This run uses the ASAP7 PDK with modified .lib files. The gates' delay, capacitance and power values were changed, so the results differ from those of the original ASAP7. The other PDK files (.lef, .gds, wire RC) are unchanged.

### src/rtl/irq_pkg.sv
// Shared constants and the priority encoder for the interrupt conditioner.
package irq_pkg;

    localparam int IRQ_ID_W  = 2;
    localparam int N_IRQ_MAX = 4;

    // Returns the highest set index of the masked pending vector, 0 when none is set.
    function automatic logic [IRQ_ID_W-1:0] irq_prio_enc(input logic [N_IRQ_MAX-1:0] req_vec);
        logic [IRQ_ID_W-1:0] id;
        id = '0;
        for (int i = 0; i < N_IRQ_MAX; i++) begin
            if (req_vec[i]) begin
                id = IRQ_ID_W'(i);
            end
        end
        return id;
    endfunction

endpackage

### src/rtl/irq_conditioner_if.sv
// Pin/CPU side bundle of the interrupt conditioner.
//
// Handshake: irq_req is a level that stays high while any enabled line is
// pending; irq_id is valid whenever irq_req is high. The CPU answers with
// irq_ack high for exactly one cycle together with irq_ack_id; there is no
// ready signal because the conditioner accepts an ack on every cycle.
// irq_stable exposes the debounced line levels for observation.
interface irq_conditioner_if #(
    parameter int N_IRQ = 3
);
    import irq_pkg::*;

    logic [N_IRQ-1:0]    irq_raw;
    logic [N_IRQ-1:0]    irq_en;
    logic                irq_ack;
    logic [IRQ_ID_W-1:0] irq_ack_id;
    logic                irq_req;
    logic [IRQ_ID_W-1:0] irq_id;
    logic [N_IRQ-1:0]    irq_pending;
    logic [N_IRQ-1:0]    irq_overrun;
    logic [N_IRQ-1:0]    irq_stable;

    modport master (
        output irq_raw, irq_en, irq_ack, irq_ack_id,
        input  irq_req, irq_id, irq_pending, irq_overrun, irq_stable
    );

    modport slave (
        input  irq_raw, irq_en, irq_ack, irq_ack_id,
        output irq_req, irq_id, irq_pending, irq_overrun, irq_stable
    );

endinterface

### src/rtl/irq_debounce.sv
// One interrupt line: two-flop synchroniser, stable-sample counter and the
// accepted (debounced) level, plus a pulse on the accepted 0->1 change.
module irq_debounce #(
    parameter int DEBOUNCE_CYCLES = 16
) (
    input  logic clk,
    input  logic rst,
    input  logic raw,
    output logic stable,
    output logic rise
);
    localparam int CNT_W = $clog2(DEBOUNCE_CYCLES + 1);

    logic             sync1_q, sync1_d;
    logic             sync2_q, sync2_d;
    logic             stable_q, stable_d;
    logic [CNT_W-1:0] cnt_q, cnt_d;

    // Next-state: shift the synchroniser, count samples that disagree with the
    // accepted level and accept the new level on the last one of a full run.
    always_comb begin
        sync1_d  = raw;
        sync2_d  = sync1_q;
        stable_d = stable_q;
        cnt_d    = cnt_q;
        if (sync2_q == stable_q) begin
            cnt_d = '0;
        end else if (cnt_q == CNT_W'(DEBOUNCE_CYCLES - 1)) begin
            stable_d = sync2_q;
            cnt_d    = '0;
        end else begin
            cnt_d = cnt_q + CNT_W'(1);
        end
    end

    // State registers; reset discards any partial count.
    always_ff @(posedge clk) begin
        if (rst) begin
            sync1_q  <= 1'b0;
            sync2_q  <= 1'b0;
            stable_q <= 1'b0;
            cnt_q    <= '0;
        end else begin
            sync1_q  <= sync1_d;
            sync2_q  <= sync2_d;
            stable_q <= stable_d;
            cnt_q    <= cnt_d;
        end
    end

    assign stable = stable_q;
    assign rise   = stable_d & ~stable_q;

endmodule

### src/rtl/irq_conditioner.sv
// Interrupt conditioner top: per-line debounce, sticky pending/overrun bits,
// ack decode and highest-index-wins request encoding.
module irq_conditioner
    import irq_pkg::*;
#(
    parameter int N_IRQ           = 3,
    parameter int DEBOUNCE_CYCLES = 16
) (
    input logic               clk,
    input logic               rst,
    irq_conditioner_if.slave  bus
);
    logic [N_IRQ-1:0]     rise;
    logic [N_IRQ-1:0]     stable;
    logic [N_IRQ-1:0]     pending_q, pending_d;
    logic [N_IRQ-1:0]     overrun_q, overrun_d;
    logic [N_IRQ-1:0]     ack_match;
    logic [N_IRQ_MAX-1:0] masked_ext;

    for (genvar g = 0; g < N_IRQ; g++) begin : g_line
        irq_debounce #(
            .DEBOUNCE_CYCLES(DEBOUNCE_CYCLES)
        ) u_debounce (
            .clk   (clk),
            .rst   (rst),
            .raw   (bus.irq_raw[g]),
            .stable(stable[g]),
            .rise  (rise[g])
        );
    end

    // Pending/overrun next-state: a new edge always beats a same-cycle ack,
    // and an ID outside the implemented lines matches nothing.
    always_comb begin
        pending_d = pending_q;
        overrun_d = overrun_q;
        ack_match = '0;
        for (int i = 0; i < N_IRQ; i++) begin
            ack_match[i] = bus.irq_ack && (bus.irq_ack_id == IRQ_ID_W'(i));
            if (rise[i] && pending_q[i] && !ack_match[i]) begin
                overrun_d[i] = 1'b1;
            end else if (rise[i]) begin
                pending_d[i] = 1'b1;
            end else if (ack_match[i]) begin
                pending_d[i] = 1'b0;
                overrun_d[i] = 1'b0;
            end
        end
    end

    // Sticky pending and overrun registers.
    always_ff @(posedge clk) begin
        if (rst) begin
            pending_q <= '0;
            overrun_q <= '0;
        end else begin
            pending_q <= pending_d;
            overrun_q <= overrun_d;
        end
    end

    // Request and ID derived from registered pending bits and the live enables.
    always_comb begin
        masked_ext           = '0;
        masked_ext[N_IRQ-1:0] = pending_q & bus.irq_en;
    end

    assign bus.irq_req     = |masked_ext;
    assign bus.irq_id      = irq_prio_enc(masked_ext);
    assign bus.irq_pending = pending_q;
    assign bus.irq_overrun = overrun_q;
    assign bus.irq_stable  = stable;

endmodule

### src/flat_wrapper.sv
// flat-port wrapper written by rule: the top's interface ports become plain ports
module irq_conditioner_flat import irq_pkg::*;
#(
    parameter int N_IRQ           = 3,
    parameter int DEBOUNCE_CYCLES = 16
)
  (clk, rst, bus_irq_raw, bus_irq_en, bus_irq_ack, bus_irq_ack_id, bus_irq_req, bus_irq_id, bus_irq_pending, bus_irq_overrun, bus_irq_stable);
  irq_conditioner_if #(.N_IRQ(N_IRQ)) bus_i ();
  input logic clk;
  input logic rst;
  input wire logic [$bits(bus_i.irq_raw)-1:0] bus_irq_raw;
  input wire logic [$bits(bus_i.irq_en)-1:0] bus_irq_en;
  input wire logic [$bits(bus_i.irq_ack)-1:0] bus_irq_ack;
  input wire logic [$bits(bus_i.irq_ack_id)-1:0] bus_irq_ack_id;
  output wire logic [$bits(bus_i.irq_req)-1:0] bus_irq_req;
  output wire logic [$bits(bus_i.irq_id)-1:0] bus_irq_id;
  output wire logic [$bits(bus_i.irq_pending)-1:0] bus_irq_pending;
  output wire logic [$bits(bus_i.irq_overrun)-1:0] bus_irq_overrun;
  output wire logic [$bits(bus_i.irq_stable)-1:0] bus_irq_stable;
  assign bus_i.irq_raw = bus_irq_raw;
  assign bus_i.irq_en = bus_irq_en;
  assign bus_i.irq_ack = bus_irq_ack;
  assign bus_i.irq_ack_id = bus_irq_ack_id;
  assign bus_irq_req = bus_i.irq_req;
  assign bus_irq_id = bus_i.irq_id;
  assign bus_irq_pending = bus_i.irq_pending;
  assign bus_irq_overrun = bus_i.irq_overrun;
  assign bus_irq_stable = bus_i.irq_stable;
  irq_conditioner #(.N_IRQ(N_IRQ), .DEBOUNCE_CYCLES(DEBOUNCE_CYCLES)) u_core (.clk(clk), .rst(rst), .bus(bus_i));
endmodule
### config.mk
export PLATFORM = asap7
export DESIGN_NAME = irq_conditioner_flat
export DESIGN_NICKNAME = d
export VERILOG_FILES = /design/src/rtl/irq_pkg.sv /design/src/rtl/irq_conditioner_if.sv /design/src/rtl/irq_debounce.sv /design/src/rtl/irq_conditioner.sv /design/src/flat_wrapper.sv
export SDC_FILE = /design/constraint.sdc
export NUM_CORES = 1
export LEC_CHECK = 0
export BC_NLDM_LIB_FILES = /design/modified/asap7sc7p5t_AO_RVT_FF_nldm_211120.lib /design/modified/asap7sc7p5t_INVBUF_RVT_FF_nldm_220122.lib /design/modified/asap7sc7p5t_OA_RVT_FF_nldm_211120.lib /design/modified/asap7sc7p5t_SIMPLE_RVT_FF_nldm_211120.lib /design/modified/asap7sc7p5t_SEQ_RVT_FF_nldm_220123.lib
export BUFFER_PORTS_ARGS = -buffer_cell BUFx2_ASAP7_75t_R
export CAP_MARGIN = 15
export CORE_MARGIN = 1.5
export CORE_UTILIZATION = 35
export CORNER = BC
export DETAILED_ROUTE_END_ITERATION = 6
export SYNTH_ARGS = -nofsm -noshare
export SYNTH_HDL_FRONTEND = slang
export SYNTH_SLANG_ARGS = --single-unit
### constraint.sdc
# times in ps, capacitances in fF
create_clock -name clk -period 131 [get_ports clk]
set_input_delay 6.55 -clock clk [delete_from_list [all_inputs] [get_ports clk]]
set_output_delay 6.55 -clock clk [all_outputs]
set_load 0.5 [all_outputs]
### asap7_excerpts/config.mk
# Excerpt of asap7/config.mk
# The design's config.mk overrides what is set with ?=.
export DONT_USE_CELLS          = *x1p*_ASAP7* *xp*_ASAP7*
export DONT_USE_CELLS          += SDF* ICG*
export MIN_ROUTING_LAYER       ?= M2
export MIN_CLK_ROUTING_LAYER   ?= M4
export MAX_ROUTING_LAYER       ?= M7
### asap7_excerpts/tech.lef
# Excerpt of asap7/lef/asap7_tech_1x_201209.lef
LAYER M2
  TYPE ROUTING ;
  DIRECTION HORIZONTAL ;
  WIDTH 0.018 ;
  PITCH 0.045 0.036 ;
END M2
LAYER M3
  TYPE ROUTING ;
  DIRECTION VERTICAL ;
  PITCH 0.036 ;
  WIDTH 0.018 ;
END M3
LAYER M4
  TYPE ROUTING ;
  DIRECTION HORIZONTAL ;
  PITCH 0.048 ;
  WIDTH 0.024 ;
END M4
LAYER M5
  TYPE ROUTING ;
  DIRECTION VERTICAL ;
  PITCH 0.048 ;
  WIDTH 0.024 ;
END M5
LAYER M6
  TYPE ROUTING ;
  DIRECTION HORIZONTAL ;
  PITCH 0.064 ;
  WIDTH 0.032 ;
END M6
LAYER M7
  TYPE ROUTING ;
  DIRECTION VERTICAL ;
  PITCH 0.064 ;
  WIDTH 0.032 ;
  TYPE ROUTING ;
  DIRECTION VERTICAL ;
END M7
# Excerpt of asap7/lef/asap7sc7p5t_28_R_1x_220121a.lef
SITE asap7sc7p5t
  CLASS CORE ;
  SIZE 0.054 BY 0.270 ;
END asap7sc7p5t
### asap7_excerpts/setRC.tcl
# Excerpt of asap7/setRC.tcl
# kohm/um and fF/um, for estimates until the routed wires are extracted.
set_layer_rc -layer M2 -resistance 4.62311E-02 -capacitance 1.84542E-01
set_layer_rc -layer M3 -resistance 3.63251E-02 -capacitance 1.53955E-01
set_layer_rc -layer M4 -resistance 2.03083E-02 -capacitance 1.89434E-01
set_layer_rc -layer M5 -resistance 1.93005E-02 -capacitance 1.71593E-01
set_layer_rc -layer M6 -resistance 1.18619E-02 -capacitance 1.76146E-01
set_layer_rc -layer M7 -resistance 1.25311E-02 -capacitance 1.47030E-01
set_wire_rc -signal -resistance 3.23151E-02 -capacitance 1.73323E-01
set_wire_rc -clock -resistance 5.13971E-02 -capacitance 1.44549E-01
### asap7_excerpts/modified/cells.lib
/* modified .lib: these are not the original PDK's values */
/* An excerpt, not the whole library; the values are the modified ones that the flow read. Cells:
   for some kinds of gate, the type with the most total area after synthesis (run 1). It also covers
   part of the worst setup path after synthesis (run 1). Some of that path's arcs have their delay
   table, with only the index points near the path's slews and loads. Further tables are examples,
   with their first few index points only. All files have the units and conditions of the first.
   Everything else is left out. */
/* /design/modified/asap7sc7p5t_AO_RVT_FF_nldm_211120.lib (modified) */
library (asap7sc7p5t_AO_RVT_FF_nldm_211120) {
  delay_model : table_lookup;
  capacitive_load_unit (1,ff);
  leakage_power_unit : "1pW";
  time_unit : "1ps";
  voltage_unit : "1V";
  nom_voltage : 0.77;
  lu_table_template (delay_template_7x7_x1) {
    variable_1 : input_net_transition;
    variable_2 : total_output_net_capacitance;
  }
  cell (AO21x1_ASAP7_75t_R) {
    area : 0.08748;
    pin (Y) {
      direction : output;
      function : "(A1 * A2) + (B)";
      timing () {
        related_pin : "A2";
        timing_sense : positive_unate;
        timing_type : combinational;
        cell_fall (delay_template_7x7_x1) {
          index_1 ("10, 20, 40");
          index_2 ("0.72, 1.44");
          values ( \
            "13.8522, 15.8631", \
            "16.2665, 18.3057", \
            "19.6884, 21.786" \
          );
        }
      }
    }
    pin (A1) {
      direction : input;
      capacitance : 0.644808;
    }
    pin (A2) {
      direction : input;
      capacitance : 0.65954;
    }
    pin (B) {
      direction : input;
      capacitance : 0.659842;
    }
  }
  cell (AOI21x1_ASAP7_75t_R) {
    area : 0.11664;
    leakage_power () {
      value : 71.0975;
    }
    pin (Y) {
      direction : output;
      function : "(!A1 * !B) + (!A2 * !B)";
    }
    pin (A1) {
      direction : input;
      capacitance : 1.28938;
    }
    pin (A2) {
      direction : input;
      capacitance : 1.13336;
    }
    pin (B) {
      direction : input;
      capacitance : 1.29128;
    }
  }
}
/* /design/modified/asap7sc7p5t_INVBUF_RVT_FF_nldm_220122.lib (modified) */
library (asap7sc7p5t_INVBUF_RVT_FF_nldm_211120) {
  lu_table_template (delay_template_7x7_x1) {
    variable_1 : input_net_transition;
    variable_2 : total_output_net_capacitance;
  }
  cell (BUFx2_ASAP7_75t_R) {
    area : 0.0729;
    leakage_power () {
      value : 64.3642;
    }
    pin (Y) {
      direction : output;
      function : "A";
      timing () {
        related_pin : "A";
        timing_sense : positive_unate;
        timing_type : combinational;
        cell_rise (delay_template_7x7_x1) {
          index_1 ("5, 10");
          index_2 ("1.44, 2.88, 5.76");
          values ( \
            "11.5497, 13.6312, 17.3222", \
            "12.9375, 15.0137, 18.7069" \
          );
        }
      }
    }
    pin (A) {
      direction : input;
      capacitance : 0.519338;
    }
  }
  cell (INVx1_ASAP7_75t_R) {
    area : 0.04374;
    leakage_power () {
      value : 22.5052;
    }
    pin (Y) {
      direction : output;
      function : "!A";
      timing () {
        related_pin : "A";
        timing_sense : negative_unate;
        timing_type : combinational;
        cell_rise (delay_template_7x7_x1) {
          index_1 ("5, 10");
          index_2 ("0.72, 1.44, 2.88");
          values ( \
            "3.55216, 4.90282, 7.54763", \
            "4.56302, 6.05296, 8.68586" \
          );
        }
      }
    }
    pin (A) {
      direction : input;
      capacitance : 0.594833;
    }
  }
}
/* /design/modified/asap7sc7p5t_OA_RVT_FF_nldm_211120.lib (modified) */
library (asap7sc7p5t_OA_RVT_FF_nldm_211120) {
  lu_table_template (delay_template_7x7_x1) {
    variable_1 : input_net_transition;
    variable_2 : total_output_net_capacitance;
  }
  cell (OAI21x1_ASAP7_75t_R) {
    area : 0.11664;
    leakage_power () {
      value : 86.9959;
    }
    pin (Y) {
      direction : output;
      function : "(!A1 * !A2) + (!B)";
      timing () {
        related_pin : "A1";
        timing_sense : negative_unate;
        timing_type : combinational;
        cell_rise (delay_template_7x7_x1) {
          index_1 ("5, 10");
          index_2 ("0.72, 1.44");
          values ( \
            "6.93793, 8.68144", \
            "8.30786, 10.024" \
          );
        }
      }
    }
    pin (A1) {
      direction : input;
      capacitance : 0.892231;
    }
    pin (A2) {
      direction : input;
      capacitance : 0.776822;
    }
    pin (B) {
      direction : input;
      capacitance : 0.992801;
    }
  }
}
/* /design/modified/asap7sc7p5t_SIMPLE_RVT_FF_nldm_211120.lib (modified) */
library (asap7sc7p5t_SIMPLE_RVT_FF_nldm_250407) {
  lu_table_template (delay_template_7x7) {
    variable_1 : input_net_transition;
    variable_2 : total_output_net_capacitance;
  }
  power_lut_template (power_template_7x7) {
    variable_1 : input_transition_time;
    variable_2 : total_output_net_capacitance;
  }
  cell (AND3x1_ASAP7_75t_R) {
    area : 0.08748;
    cell_leakage_power : 39.3342;
    leakage_power () {
      value : 39.3342;
    }
    pin (Y) {
      direction : output;
      function : "(A * B * C)";
      timing () {
        related_pin : "A";
        timing_sense : positive_unate;
        timing_type : combinational;
        cell_rise (delay_template_7x7) {
          index_1 ("5, 10");
          index_2 ("0.72, 1.44");
          values ( \
            "16.0344, 18.6404", \
            "17.3127, 19.9042" \
          );
        }
      }
      internal_power () {
        related_pin : "C";
        rise_power (power_template_7x7) {
          index_1 ("5, 10");
          index_2 ("0.72, 1.44, 2.88");
          values ( \
            "0.351261, 0.3608, 0.372311", \
            "0.340904, 0.35034, 0.361887" \
          );
        }
      }
    }
    pin (A) {
      direction : input;
      capacitance : 0.561857;
    }
    pin (B) {
      direction : input;
      capacitance : 0.526704;
    }
    pin (C) {
      direction : input;
      capacitance : 0.555059;
    }
  }
  cell (NAND2x1_ASAP7_75t_R) {
    area : 0.08748;
    cell_leakage_power : 57.688;
    leakage_power () {
      value : 57.688;
    }
    pin (Y) {
      direction : output;
      function : "(!A) + (!B)";
      timing () {
        related_pin : "A";
        timing_sense : negative_unate;
        timing_type : combinational;
        cell_rise (delay_template_7x7) {
          index_1 ("5, 10, 20");
          index_2 ("0.72, 1.44");
          values ( \
            "6.51415, 8.19605", \
            "7.89094, 9.58289", \
            "10.3272, 12.3404" \
          );
        }
      }
    }
    pin (A) {
      direction : input;
      capacitance : 1.15451;
    }
    pin (B) {
      direction : input;
      capacitance : 1.15619;
    }
  }
  cell (NOR2x1_ASAP7_75t_R) {
    area : 0.08748;
    cell_leakage_power : 30.2761;
    leakage_power () {
      value : 30.2761;
    }
    pin (Y) {
      direction : output;
      function : "(!A * !B)";
      timing () {
        related_pin : "A";
        timing_sense : negative_unate;
        timing_type : combinational;
        cell_rise (delay_template_7x7) {
          index_1 ("5, 10");
          index_2 ("0.72, 1.44");
          values ( \
            "4.53052, 5.7919", \
            "5.3443, 6.64594" \
          );
        }
      }
    }
    pin (A) {
      direction : input;
      capacitance : 0.849763;
    }
    pin (B) {
      direction : input;
      capacitance : 0.861268;
    }
  }
  cell (OR4x1_ASAP7_75t_R) {
    area : 0.10206;
    cell_leakage_power : 73.0704;
    leakage_power () {
      value : 73.0704;
    }
    pin (Y) {
      direction : output;
      function : "(A) + (B) + (C) + (D)";
      timing () {
        related_pin : "C";
        timing_sense : positive_unate;
        timing_type : combinational;
        cell_fall (delay_template_7x7) {
          index_1 ("20, 40");
          index_2 ("2.88, 5.76");
          values ( \
            "21.8531, 26.7666", \
            "23.8014, 28.7672" \
          );
        }
      }
      timing () {
        related_pin : "D";
        timing_sense : positive_unate;
        timing_type : combinational;
        cell_fall (delay_template_7x7) {
          index_1 ("5, 10, 20");
          index_2 ("2.88, 5.76");
          values ( \
            "20.4985, 25.4111", \
            "20.987, 25.8992", \
            "21.9256, 26.8289" \
          );
        }
      }
    }
    pin (A) {
      direction : input;
      capacitance : 0.578098;
    }
    pin (B) {
      direction : input;
      capacitance : 0.540008;
    }
    pin (C) {
      direction : input;
      capacitance : 0.538854;
    }
    pin (D) {
      direction : input;
      capacitance : 0.55479;
    }
  }
  cell (XOR2x2_ASAP7_75t_R) {
    area : 0.16038;
    cell_leakage_power : 105.672;
    leakage_power () {
      value : 105.672;
    }
    pin (Y) {
      direction : output;
      function : "(A * !B) + (!A * B)";
      timing () {
        related_pin : "A";
        timing_sense : non_unate;
        timing_type : combinational;
        cell_rise (delay_template_7x7) {
          index_1 ("5, 10");
          index_2 ("1.44, 2.88");
          values ( \
            "18.542, 20.6172", \
            "19.7198, 21.7983" \
          );
        }
      }
      internal_power () {
        related_pin : "B";
        rise_power (power_template_7x7) {
          index_1 ("5, 10, 20");
          index_2 ("1.44, 2.88, 5.76");
          values ( \
            "1.37834, 1.39273, 1.41648", \
            "1.36528, 1.38259, 1.40138", \
            "1.35789, 1.37412, 1.39518" \
          );
        }
      }
    }
    pin (A) {
      direction : input;
      capacitance : 0.926118;
    }
    pin (B) {
      direction : input;
      capacitance : 1.00602;
    }
  }
}
/* /design/modified/asap7sc7p5t_SEQ_RVT_FF_nldm_220123.lib (modified) */
library (asap7sc7p5t_SEQ_RVT_FF_nldm_220123) {
  lu_table_template (delay_template_7x7) {
    variable_1 : input_net_transition;
    variable_2 : total_output_net_capacitance;
  }
  power_lut_template (passive_power_template_7x1) {
    variable_1 : input_transition_time;
  }
  cell (DFFHQNx1_ASAP7_75t_R) {
    area : 0.2916;
    leakage_power () {
      value : 129.6;
    }
    pin (QN) {
      direction : output;
      function : "IQN";
      timing () {
        related_pin : "CLK";
        timing_sense : non_unate;
        timing_type : rising_edge;
        cell_fall (delay_template_7x7) {
          index_1 ("5, 10");
          index_2 ("1.44, 2.88, 5.76");
          values ( \
            "38.6521, 44.8907, 54.4595", \
            "40.3025, 46.5426, 56.1103" \
          );
        }
      }
    }
    pin (CLK) {
      direction : input;
      capacitance : 0.52201;
      internal_power () {
        when : "(!D * !QN)";
        fall_power (passive_power_template_7x1) {
          index_1 ("5, 10");
          values ( \
            "0.540154, 0.535794" \
          );
        }
      }
    }
    pin (D) {
      direction : input;
      capacitance : 0.62135;
    }
    ff (IQN,IQNN) {
      clocked_on : "CLK";
      next_state : "!D";
    }
  }
}
The following results are with the modified .lib, not the original.
# Word-level counts from Yosys, hierarchy flattened

Cells that the tools add are included.

Input port bits: 11
Logic and storage cells: 91
Output and inout port bits: 12
Register bits: 30

Equality and inequality tests: 11
Reductions and logical operators: 29
Multiplexer cells: 20
Bitwise logic cells: 10
Add/subtract/negate cells: 3

Operator list:

| cell                                                                     | count |
|---|---|
| 1-bit 2-to-1 mux                                                         | 19 |
| 5-bit by 1-bit adder with 5-bit output (second input constant)           | 3 |
| 5-bit by 4-bit equality test with 1-bit output (second input constant)   | 3 |
| 2-bit AND reduction                                                      | 6 |
| 2-bit nonzero test                                                       | 6 |
| 3-bit OR reduction                                                       | 4 |
| 1-bit logical AND                                                        | 9 |
| 2-bit by 1-bit inequality test with 1-bit output (second input constant) | 3 |
| 1-bit inverter                                                           | 6 |
| 1-bit bitwise AND                                                        | 3 |
| 3-bit bitwise AND                                                        | 1 |
| 1-bit equality test                                                      | 3 |
| 1-bit logical NOT                                                        | 3 |
| 2-bit by 1-bit equality test with 1-bit output (second input constant)   | 1 |
| 2-bit equality test (second input constant)                              | 1 |
| 2-bit logical NOT                                                        | 1 |
| 2-bit 2-to-1 mux                                                         | 1 |

# Longest topological paths before layout

Gate-level depths: netlist (run 1).

Depth after elaboration: 8
Depth in mapped cells: 4
Depth with buffers taken out: 4

# Cells and area by module

From an unflattened synthesis (run 1), not the netlist that was laid out.

Cells, all modules: 135
Area, all modules: 18.546 um^2

Modules (own cells, without submodules):

| module          | seq. area each (um^2) | times used | cells an instance | area an instance (um^2) |
|---|---|---|---|---|
| irq_debounce    | 2.333                 | 3          | 32                | 4.578 |
| irq_conditioner | 1.750                 | 1          | 39                | 4.811 |

# Worst setup path before layout (run 1)

Ideal clock, no wire load.

Kind: reg2reg
From: register u_core.g_line[1].u_debounce.cnt_q[0]
To: register u_core.overrun_q[1], in the netlist u_core.bus.irq_overrun[1]
Arrival: 113.6 ps
Data required time: 115.9 ps
Cell stages (with the launch flop): 5
Path buffers: 0
Clock period less this slack: 128.8 ps
Setup slack: 2.2 ps
Setup time: 15.1 ps
Path through: DFFHQNx1 OR4x1 OR4x1 AO21x1 AOI221x1

Longest elaborated chain between the ends: 8
Elaborated cells on any way between the ends: 10
Classes of those cells: 2 x eq/ne; 3 x mux; 1 x bitwise; 4 x reduce/logical

RTL lines:

| element                                                                                                 | RTL line              | RTL |
|---|---|---|
| from (decl)                                                                                             | irq_debounce.sv:17    | `logic [CNT_W-1:0] cnt_q, cnt_d;` |
| from (signal assigned)                                                                                  | irq_debounce.sv:47    | `cnt_q <= cnt_d;` |
| 5-bit by 4-bit equality test with 1-bit output (*)                                                      | irq_debounce.sv:28    | `end else if (cnt_q == CNT_W'(DEBOUNCE_CYCLES - 1)) begin` |
| 1-bit 2-to-1 mux (*)                                                                                    | irq_debounce.sv:28    |  |
| 1-bit 2-to-1 mux (*)                                                                                    | irq_debounce.sv:26    | `if (sync2_q == stable_q) begin` |
| 1-bit bitwise AND (*)                                                                                   | irq_debounce.sv:52    | `assign rise = stable_d & ~stable_q;` |
| 1-bit logical AND (2 in a row)                                                                          | irq_conditioner.sv:40 | `if (rise[i] && pending_q[i] && !ack_match[i]) begin` |
| 2-bit by 1-bit inequality test with 1-bit output (no source line) or 2-bit nonzero test (tied branches) | --                    |  |
| 2-bit AND reduction (no source line)                                                                    | --                    |  |
| to (signal assigned)                                                                                    | irq_conditioner.sv:58 | `overrun_q <= overrun_d;` |
| to (decl)                                                                                               | irq_conditioner.sv:16 | `logic [N_IRQ-1:0] overrun_q, overrun_d;` |

Every way passes the cells marked *; elsewhere a longest branch is shown, timed or not.
A chain may end at the register's enable or synchronous reset.

# Worst setup path in the final report (run 1)

From: register u_core.pending_q[2], in the netlist u_core.bus.irq_pending[2]
To: output bus_irq_req

Longest elaborated chain between the ends: 2

RTL lines:

| element                | RTL line              | RTL |
|---|---|---|
| from (decl)            | irq_conditioner.sv:15 | `logic [N_IRQ-1:0] pending_q, pending_d;` |
| from (signal assigned) | irq_conditioner.sv:57 | `pending_q <= pending_d;` |
| 3-bit bitwise AND      | irq_conditioner.sv:65 | `masked_ext[N_IRQ-1:0] = pending_q & bus.irq_en;` |
| 3-bit OR reduction     | irq_conditioner.sv:68 | `assign bus.irq_req = \|masked_ext;` |
| to (decl)              | flat_wrapper.sv:15    | `output wire logic [$bits(bus_i.irq_req)-1:0] bus_irq_req;` |

Every way passes these cells.

# Cells and area after synthesis (run 1), for the excerpt's cell types

Instances and area:

| cell type                    | count | area (um^2) |
|---|---|---|
| DFFHQNx1                     | 30    | 8.748 |
| AND3x1                       | 18    | 1.575 |
| XOR2x2                       | 6     | 0.962 |
| AOI21x1                      | 6     | 0.700 |
| INVx1                        | 16    | 0.700 |
| OAI21x1                      | 6     | 0.700 |
| OR4x1                        | 6     | 0.612 |
| BUFx2                        | 6     | 0.437 |
| NAND2x1                      | 3     | 0.262 |
| NOR2x1                       | 3     | 0.262 |
| AO21x1                       | 2     | 0.175 |
| types not in the excerpt (8) | 22    | 2.347 |
| total                        | 124   | 17.481 |

# Slew, load and delay along the worst setup path after synthesis (run 1)

Ideal clock, no wire load.

Kind: reg2reg
Clock arrival at the launching flip-flop: 0.0 ps

Arc by arc:

| cell type | arc       | edges        | input transition (ps) | load (fF) | arc delay (ps) | output arrival (ps) |
|---|---|---|---|---|---|---|
| DFFHQNx1  | CLK to QN | rise to fall | 0.0                   | 3.45      | 45.1           | 45.1 |
| OR4x1     | C to Y    | fall to fall | 29.6                  | 2.96      | 22.9           | 68.1 |
| OR4x1     | D to Y    | fall to fall | 13.2                  | 2.92      | 21.4           | 89.4 |
| AO21x1    | A2 to Y   | fall to fall | 13.0                  | 0.99      | 15.3           | 104.7 |
| AOI221x1  | C to Y    | fall to rise | 8.2                   | 0.62      | 8.9            | 113.6 |

Arrival: 113.6 ps
Data required time: 115.9 ps
Setup slack: 2.2 ps

The following results are with the modified .lib, not the original.
==> metrics.cfg, run 1 <==
[power]
p_clk_frac=0.407
power.density_nw_per_um2=22310
leakagePower_nw=11.02
p_int_uw=359.2
p_seq_frac=0.524
swShare=0.2740
p_sw_uw=135.6
vdd_drop_max_v=0.004254
comb_power_share=0.069

[setup_path]
crit_chain=INVx1 > AND2x2 > AO221x1 > BUFx3
crit_arrival_ps=127
slowest_stage=DFFHQNx1
crit_required_ps=124
cpPeakStageDelay_ps=44
crit_family=flip-flops
start_kind=flop
path_max_fanout=2
critPathKind=reg2out
path_buf_inv=2
critPathCaptureType=output pin

[detailed_routing]
routed_wl_um=288
dr.pass1.iters=2
drc_errors=0
ant_nets=0
viasPerCell=5.465
vias=1175
dr.first_iter.drc_count=24
drt-wirelength-per-cell_um=1.340

[global_route]
grt_pass1_wl_um=499
grt_pass1_vias=1168
grt_overflow=0
grt_max_degree=13
track_usage=0.03930

[sta]
tightest_slew_ps=38.22
finalWorstSetupSlack_ps=-2.625
slew_headroom=0.8806
finalCritPeriodShare=1.020
finalMaxSlewViolations=0
setup_viol=1
min_period_ps=133.6
fmax_mhz=7484
rsz0062_at_grt=true
clock_skew_ps=2.513
final-hold-violation-count=0
fin_tns_setup_ps=-2.625

[placement]
hpwl_um=224.9
port_buffers=22
gp_congestion=0.4887
post-place-ws_ps=5.686

[clock_tree]
cts.sinks=30
clk_pin_slew_ps=19
clockRootBuffer=BUFx2
cts_tree=built
cts_buffer_depth=2
cts-buffers-inserted=5
insertion_delay_ps=32
htree_levels=2

[cells_and_area]
fill_cells=233
diodes=0
finish.utilization=0.4680
num-nets-final=176
drive_above_1_share=0.3939
syn2layout_area_growth_pct=26.86

[yosys]
synth-compound-area-share=0.1443
ys_warn_count=1
syn_avg_cell_area_um2=0.1410
synth_xor_area_frac=0.05505
synthCells=124
ys.flop_type=DFFHQNx1
synth_seq_cells=30
ys_seq_area_frac=0.5004
synth_simple_gate_area_share=0.2352
async_reset_ff_frac=0
synthAdderAreaFrac=0
synth_cell_types=19
synth_nets=135
synth_comb_area_leader=simple AND/OR/NAND/NOR gates
syn_area_um2=17.48

[die]
dieHeight_um=10.07
initial_utilization=0.3689
rows=25
core_area_um2=47.39
die_area_um2=101.3
io_pins=23
dieWidth_um=10.07

[flow_run]
max-cap-violations=0

[worst_hold_path]
hp-class=in2reg

[run_status]
violations=setup timing
status=finished, violations left

routing by layer:
metal | global-route usage | vias to the layer above | routed length [µm]
M1 | - | 494 | -
M2 | 0.07312 | 613 | 107
M3 | 0.07926 | 48 | 149
M4 | 0.02417 | 20 | 21
M5 | 0.01501 | 0 | 10
M6 | 0 | 0 | 0
M7 | 0 | - | 0
synthesized netlist by cell type (2+ instances only):
cell type	instances	area, µm²
DFFHQNx1	30	8.748
OR4x1	6	0.6124
NAND2x1	3	0.2624
AOI21x1	6	0.6998
OR3x1	6	0.5249
XOR2x2	6	0.9623
AO21x1	2	0.1750
OR2x2	3	0.2624
INVx1	16	0.6998
AOI221x1	2	0.4082
NOR2x1	3	0.2624
AND3x1	18	1.575
BUFx2	6	0.4374
OAI21x1	6	0.6998
AND2x2	7	0.6124
layout make-up:
type / count / area (µm²) / area share
clock buffers: 6 / 0.4811 / 0.02170
clock inverters: 1 / 0.08748 / 0.003945
inverters: 16 / 0.6998 / 0.03156
multi-input cells: 72 / 7.596 / 0.3425
flip-flops and latches: 30 / 8.748 / 0.3945
well taps: 50 / 1.458 / 0.06575
repair buffers: 40 / 3.106 / 0.1400
logic make-up after synthesis:
logic type / Yosys count
simple gates: 46
flops: 30
buf+inv: 22
compound gates: 20
xor+xnor: 6
stage by stage:
stage / instance area, µm² / cells / hold slack, ps / power [mW]
CTS: 22.07 / 214 / 0.5812 / 0.4991
global route: 22.18 / 215 / 0.09910 / 0.5101
global placement: 20.89 / 199 / 18.51 / 0.2979
detailed placement: 20.89 / 199 / 18.65 / 0.2983
finish: 22.18 / 215 / 1.570 / 0.4948
floorplan: 17.48 / 124 / 8.004 / 0.2867
worst reg2reg max path, delay by kind of cell (launching register included):
| family | cells | stage delay, ps |
|---|---|---|
| AO/OA/AOI/OAI | 2 | 25 |
| flip-flops | 1 | 47 |
| AND/OR/NAND/NOR | 2 | 44 |
layout by cell type, fill, tap and decap left out, types with 2 or more instances in the layout:
| cell type | n |
|---|---|
| AOI221x1 | 2 |
| AND2x2 | 7 |
| OAI21x1 | 6 |
| NOR2x1 | 3 |
| INVx1 | 16 |
| BUFx3 | 13 |
| AND3x1 | 18 |
| BUFx2 | 32 |
| NAND2x1 | 3 |
| XOR2x2 | 6 |
| AOI21x1 | 6 |
| OR4x1 | 6 |
| DFFHQNx1 | 30 |
| AO21x1 | 2 |
| OR3x1 | 6 |
| OR2x2 | 3 |
state kept, by name, indices dropped and copies added (netlist names):
signal / flops
u_core.bus.irq_pending: 3
u_core.g_line.u_debounce.cnt_q: 15
u_core.g_line.u_debounce.sync1_q: 3
u_core.g_line.u_debounce.stable: 3
u_core.g_line.u_debounce.sync2_q: 3
u_core.bus.irq_overrun: 3
power by group through the flow:
stage,clock (mW),sequential [mW],combinational [mW]
floorplan,0,0.270,0.0171
global placement,0,0.269,0.0291
detailed placement,0,0.269,0.0294
CTS,0.206,0.259,0.0343
global route,0.215,0.259,0.0359
finish,0.202,0.259,0.0341
repair_timing:
action | CTS | global route
endpoints found under the setup margin | 1 | 2
resized for setup | 1 | 1
pin swaps | 1 | 1
endpoints found under the hold margin | 18 | 0
setup buffers | 1 | 1
hold buffers | 7 | 0
final timing paths:
check | cells after the start | endpoint | start | slack [ps]
worst max-delay path | 4 | bus_irq_req | u_core.bus.irq_pending[2] | -3
worst min-delay path | 3 | u_core.bus.irq_overrun[1] | bus_irq_ack_id[0] | 2
worst max register to register | 4 | u_core.bus.irq_overrun[1] | u_core.g_line[1].u_debounce.cnt_q[2] | 5
worst min register to register | 1 | u_core.g_line[2].u_debounce.sync2_q | u_core.g_line[2].u_debounce.sync1_q | 27
No activity file was read; power rests on OpenSTA's default activity.
==> run 2, diff against run 1 <==
--- a/config.mk
+++ b/config.mk
@@ -8,10 +8,11 @@
 export BC_NLDM_LIB_FILES = /design/modified/asap7sc7p5t_AO_RVT_FF_nldm_211120.lib /design/modified/asap7sc7p5t_INVBUF_RVT_FF_nldm_220122.lib /design/modified/asap7sc7p5t_OA_RVT_FF_nldm_211120.lib /design/modified/asap7sc7p5t_SIMPLE_RVT_FF_nldm_211120.lib /design/modified/asap7sc7p5t_SEQ_RVT_FF_nldm_220123.lib
 export BUFFER_PORTS_ARGS = -buffer_cell BUFx2_ASAP7_75t_R
 export CAP_MARGIN = 15
-export CORE_MARGIN = 1.5
+export CORE_MARGIN = 1
 export CORE_UTILIZATION = 35
 export CORNER = BC
 export DETAILED_ROUTE_END_ITERATION = 6
 export SYNTH_ARGS = -nofsm -noshare
 export SYNTH_HDL_FRONTEND = slang
 export SYNTH_SLANG_ARGS = --single-unit
+export TNS_END_PERCENT = 10
The following results are with the modified .lib, not the original.
==> metrics.cfg, run 2 (synthesized netlist as in run 1, its figures left out) <==
[clock_tree]
cts_tree=built
insertion_delay_ps=32  ; about the same
cts_buffer_depth=2  ; unchanged
clockRootBuffer=BUFx2
clk_pin_slew_ps=19  ; about the same
cts-buffers-inserted=5  ; unchanged
htree_levels=2  ; unchanged
cts.sinks=30  ; unchanged

[power]
leakagePower_nw=10.82  ; -1.8%
vdd_drop_max_v=0.004176  ; -1.8%
power_uw=512.5  ; +3.6%
power.density_nw_per_um2=23220  ; +4.1%

[worst_hold_path]
hp-class=in2reg
min_to=u_core.bus.irq_overrun[1]
hold_path_startpoint=bus_irq_ack_id[0]
hold_depth=3  ; unchanged

[global_route]
grt_pass1_vias=1186  ; +1.5%
grt_max_degree=13  ; unchanged
track_usage=0.04675  ; +0.007452
grt_overflow=0  ; unchanged
grt_pass1_wl_um=467  ; -6.4%

[die]
initial_utilization=0.3689  ; unchanged
dieWidth_um=9.067  ; -9.9%
rows=25  ; unchanged
die_area_um2=82.21  ; -19%
core_area_um2=47.39  ; unchanged
dieHeight_um=9.067  ; -9.9%
io_pins=23  ; unchanged

[setup_path]
rr_endpoint=u_core.bus.irq_overrun[0]
start_kind=flop
crit_arrival_ps=129  ; +2 ps
crit_chain=INVx1 > AND2x2 > AO221x1 > BUFx3
path_max_fanout=3  ; +1
cpPeakStageDelay_ps=45  ; about the same
slowest_stage=DFFHQNx1
crit_required_ps=124  ; about the same
rrSetupSlack_ps=1  ; -4 ps
critPathCaptureType=output pin
critPathKind=reg2out
reg2regPathDepth=4  ; unchanged
r2r_start=u_core.g_line[0].u_debounce.cnt_q[0]

[cells_and_area]
diodes=0  ; unchanged
final_area_um2=22.07  ; -0.46%
drive_above_1_share=0.3902  ; -0.003695
largest_reg_flops=15  ; unchanged
syn2layout_area_growth_pct=26.27
fin_cells=214  ; -0.47%
final_common_cell=BUFx2
final_cell_mix=BUFx2, DFFHQNx1, AND3x1
regMostFlops=u_core.g_line.u_debounce.cnt_q
num-nets-final=174  ; -1.1%

[sta]
finalCritPeriodShare=1.037  ; +0.01646
finalWorstSetupSlack_ps=-4.782  ; -2.157 ps
setup_viol=1  ; unchanged
tightest_slew_ps=38.90  ; +0.6867 ps
final-hold-violation-count=0  ; unchanged
min_period_ps=135.8  ; +2.157 ps
hold-worst-slack_ps=1.105  ; -0.4645 ps
fin_tns_setup_ps=-4.782  ; -2.157 ps
clock_skew_ps=2.687  ; +0.1737 ps
fmax_mhz=7365  ; -1.6%
slew_headroom=0.8784  ; -0.002146
rsz0062_at_grt=true
finalMaxSlewViolations=0  ; unchanged

[placement]
placed_cell_area_um2=20.89  ; unchanged
port_buffers=22  ; unchanged
hpwl_um=215.6  ; -4.1%
gp_congestion=0.4986  ; +2.0%
place_inst=199  ; unchanged

[detailed_routing]
drt-wirelength-per-cell_um=1.271  ; -5.1%
dr.first_iter.drc_count=16  ; -33%
vias=1134  ; -3.5%
dr.pass1.iters=3  ; +1
ant_nets=0  ; unchanged
viasPerCell=5.299  ; -3.0%
routed_wl_um=272  ; -5.6%
drc_errors=0  ; unchanged

[run_status]
violations=setup timing
status=finished, violations left

[flow_run]
max-cap-violations=0  ; unchanged

==> run 2: area by class of cell <==
| type | count | area [µm²] |
|---|---|---|
| repair buffers | 38 | 2.916 |
| clock buffers | 7 | 0.5832 |
| multi-input cells | 72 | 7.596 |
| clock inverters | 1 | 0.07290 |
| flip-flops and latches | 30 | 8.748 |
| well taps | 50 | 1.458 |
| fillers | 264 | 25.31 |
| inverters | 16 | 0.6998 |
==> run 2: through the flow <==
step	utilization	setup WS [ps]
5_1_grt	0.4658	-10.04
3_5_place_dp	0.4409	2.020
2_1_floorplan	-	2.240
3_3_place_gp	0.4409	4.876
4_1_cts	0.4658	-4.601
6_report	0.4658	-4.782
==> run 2: routing by layer <==
metal	GRT usage	vias to the layer above	wire [µm]
M6	0	0	0
M4	0.02327	21	14
M2	0.08500	587	107
M1	-	491	-
M7	0	-	0
M3	0.09298	35	131
M5	0.02814	0	18
==> run 2: critical path: cells and delay by family, from the launching register on <==
family | cells | cell delay (ps)
compound gates | 1 | 20
buf+inv | 2 | 17
flops | 1 | 45
simple gates | 1 | 14
==> run 2: worst max path at each step <==
stage,start,end,slack [ps],cells after the start
detailed placement,u_core.g_line[0].u_debounce.cnt_q[0],u_core.bus.irq_overrun[0],2,4
CTS,u_core.bus.irq_pending[2],bus_irq_req,-5,4
floorplan,u_core.g_line[1].u_debounce.cnt_q[0],u_core.bus.irq_overrun[1],2,4
finish,u_core.bus.irq_pending[2],bus_irq_req,-5,4
global placement,u_core.g_line[0].u_debounce.cnt_q[0],u_core.bus.irq_overrun[0],5,4
global route,u_core.bus.irq_pending[2],bus_irq_req,-10,4
==> run 2: what timing repair did <==
action                     CTS  global route
pin swaps                    1             0
setup endpoints to repair    1             2
hold endpoints to repair    17             0
hold buffers                 7             0
setup buffers                0             0
resized for setup            1             0
==> run 2: where the power goes <==
part           switching [mW]  total [mW]  internal (mW)  leakage (nW)
registers             0.00270       0.259          0.257          4.24
logic                  0.0138      0.0331         0.0193          6.27
clock network           0.118       0.220          0.102         0.315
total                   0.135       0.513          0.378          10.8
==> run 3, diff against run 2 <==
--- a/config.mk
+++ b/config.mk
@@ -12,6 +12,7 @@
 export CORE_UTILIZATION = 35
 export CORNER = BC
 export DETAILED_ROUTE_END_ITERATION = 6
+export SKIP_CTS_REPAIR_TIMING = 1
 export SYNTH_ARGS = -nofsm -noshare
 export SYNTH_HDL_FRONTEND = slang
 export SYNTH_SLANG_ARGS = --single-unit
The following results are with the modified .lib, not the original.
==> metrics.cfg, run 3 (synthesized netlist as in run 1, its figures left out) <==
[setup_path]
crit_arrival_ps=129  ; about the same
rrSetupSlack_ps=0.9  ; about the same
reg2regPathDepth=4  ; unchanged
path_max_fanout=3  ; unchanged
crit_required_ps=124  ; about the same
start_kind=flop
rr_endpoint=u_core.bus.irq_overrun[0]
critPathKind=reg2out
startpoint=u_core.bus.irq_pending[2]
critPathCaptureType=output pin
r2r_start=u_core.g_line[0].u_debounce.cnt_q[0]

[global_route]
grt_max_degree=13  ; unchanged
grt_pass1_vias=1144  ; -3.5%
grt_overflow=0  ; unchanged
track_usage=0.04593  ; -0.0008202
grt_pass1_wl_um=456  ; -2.4%

[clock_tree]
htree_levels=2  ; unchanged
insertion_delay_ps=32  ; about the same
cts_tree=built
clk_pin_slew_ps=19  ; about the same
cts-buffers-inserted=5  ; unchanged
cts.sinks=30  ; unchanged
clockRootBuffer=BUFx2
cts_buffer_depth=2  ; unchanged

[power]
swShare=0.2619  ; -0.001200
power_uw=511.7  ; -0.15%
power.density_nw_per_um2=23180  ; -0.15%
p_seq_frac=0.507  ; about the same
comb_power_share=0.065  ; about the same
p_sw_uw=134.0  ; -0.61%
p_int_uw=377.7  ; about the same
leakagePower_nw=10.82  ; unchanged
p_clk_frac=0.428  ; about the same
vdd_drop_max_v=0.004176  ; about the same

[die]
io_pins=23  ; unchanged
die_area_um2=82.21  ; unchanged
rows=25  ; unchanged
initial_utilization=0.3689  ; unchanged
dieHeight_um=9.067  ; unchanged
core_area_um2=47.39  ; unchanged
dieWidth_um=9.067  ; unchanged

[flow_run]
max-cap-violations=0  ; unchanged

[detailed_routing]
ant_nets=0  ; unchanged
drt-wirelength-per-cell_um=1.266  ; -0.37%
dr.pass1.iters=3  ; unchanged
vias=1136  ; +0.18%
routed_wl_um=271  ; -0.37%
dr.first_iter.drc_count=9  ; -7
drc_errors=0  ; unchanged
viasPerCell=5.308  ; +0.18%

[placement]
gp_congestion=0.4986  ; unchanged
post-place-ws_ps=2.020  ; unchanged
hpwl_um=215.6  ; unchanged
placed_cell_area_um2=20.89  ; unchanged
port_buffers=22  ; unchanged

[sta]
slew_headroom=0.8785  ; about the same
rsz0062_at_grt=true
clock_skew_ps=2.499  ; -0.1883 ps
fmax_mhz=7367  ; about the same
finalMaxSlewViolations=0  ; unchanged
finalCritPeriodShare=1.036  ; about the same
setup_viol=1  ; unchanged
min_period_ps=135.7  ; -0.04056 ps
final-hold-violation-count=0  ; unchanged
tightest_slew_ps=38.87  ; -0.03067 ps
finalWorstSetupSlack_ps=-4.741  ; +0.04056 ps

[cells_and_area]
drive_above_1_share=0.3902  ; unchanged
largest_reg_flops=15  ; unchanged
regMostFlops=u_core.g_line.u_debounce.cnt_q
final_cell_mix=BUFx2, DFFHQNx1, AND3x1
syn2layout_area_growth_pct=26.27  ; unchanged
num-nets-final=174  ; unchanged
final_area_um2=22.07  ; unchanged
final_common_cell=BUFx2
diodes=0  ; unchanged
fill_cells=265  ; +0.38%

[worst_hold_path]
hp-class=in2reg
min_to=u_core.bus.irq_overrun[1]
hold_path_startpoint=bus_irq_ack_id[0]
hold_depth=3  ; unchanged

[run_status]
status=finished, violations left
violations=setup timing

-- run 3: cell counts in the layout (fill, tap and decap cells not counted) --
Identical to the previous run, type by type.
-- run 3: how the worst max path moves through the flow --
stage,depth (start not counted),slack (ps),end
after floorplan,4,2,u_core.bus.irq_overrun[1]
after global placement,4,5,u_core.bus.irq_overrun[0]
after detailed placement,4,2,u_core.bus.irq_overrun[0]
after CTS,4,-6,bus_irq_req
after global routing,4,-10,bus_irq_req
final,4,-5,bus_irq_req
-- run 3: worst max-delay path, cell delays in order (launching register included) --
cell	delay (ps)
DFFHQNx1	45
INVx1	6
AND2x2	14
AO221x1	20
BUFx3	11
-- run 3: final cells by class --
class                   count  area [µm²]  share of cell area
well taps                  50       1.458             0.06605
clock buffers               7      0.5832             0.02642
clock inverters             1     0.07290            0.003303
flip-flops and latches     30       8.748              0.3963
inverters                  16      0.6998             0.03170
repair buffers             38       2.916              0.1321
multi-input cells          72       7.596              0.3441
-- run 3: per-stage QoR --
step	hold WS (ps)	cells	utilization	TNS [ps]
2_1_floorplan	8.004	124	-	0
3_3_place_gp	18.49	199	0.4409	0
3_5_place_dp	18.44	199	0.4409	0
4_1_cts	-19.02	207	0.4548	-5.811
5_1_grt	0.5557	214	0.4658	-13.59
6_report	1.087	214	0.4658	-4.741
-- run 3: power by group through the flow --
stage | sequential (mW) | combinational [mW] | clock (mW)
after detailed placement | 0.269 | 0.0285 | 0
after CTS | 0.260 | 0.0286 | 0.222
final | 0.260 | 0.0331 | 0.219
after floorplan | 0.270 | 0.0171 | 0
after global routing | 0.259 | 0.0345 | 0.232
after global placement | 0.269 | 0.0283 | 0
-- run 3: per-layer routing --
layer | share of wire | global-route usage | vias up | wire [µm]
M1 | - | - | 491 | -
M2 | 0.39 | 0.08453 | 591 | 107
M3 | 0.49 | 0.08978 | 33 | 133
M4 | 0.044 | 0.02327 | 21 | 12
M5 | 0.066 | 0.02814 | 0 | 18
M6 | 0 | 0 | 0 | 0
M7 | 0 | 0 | - | 0
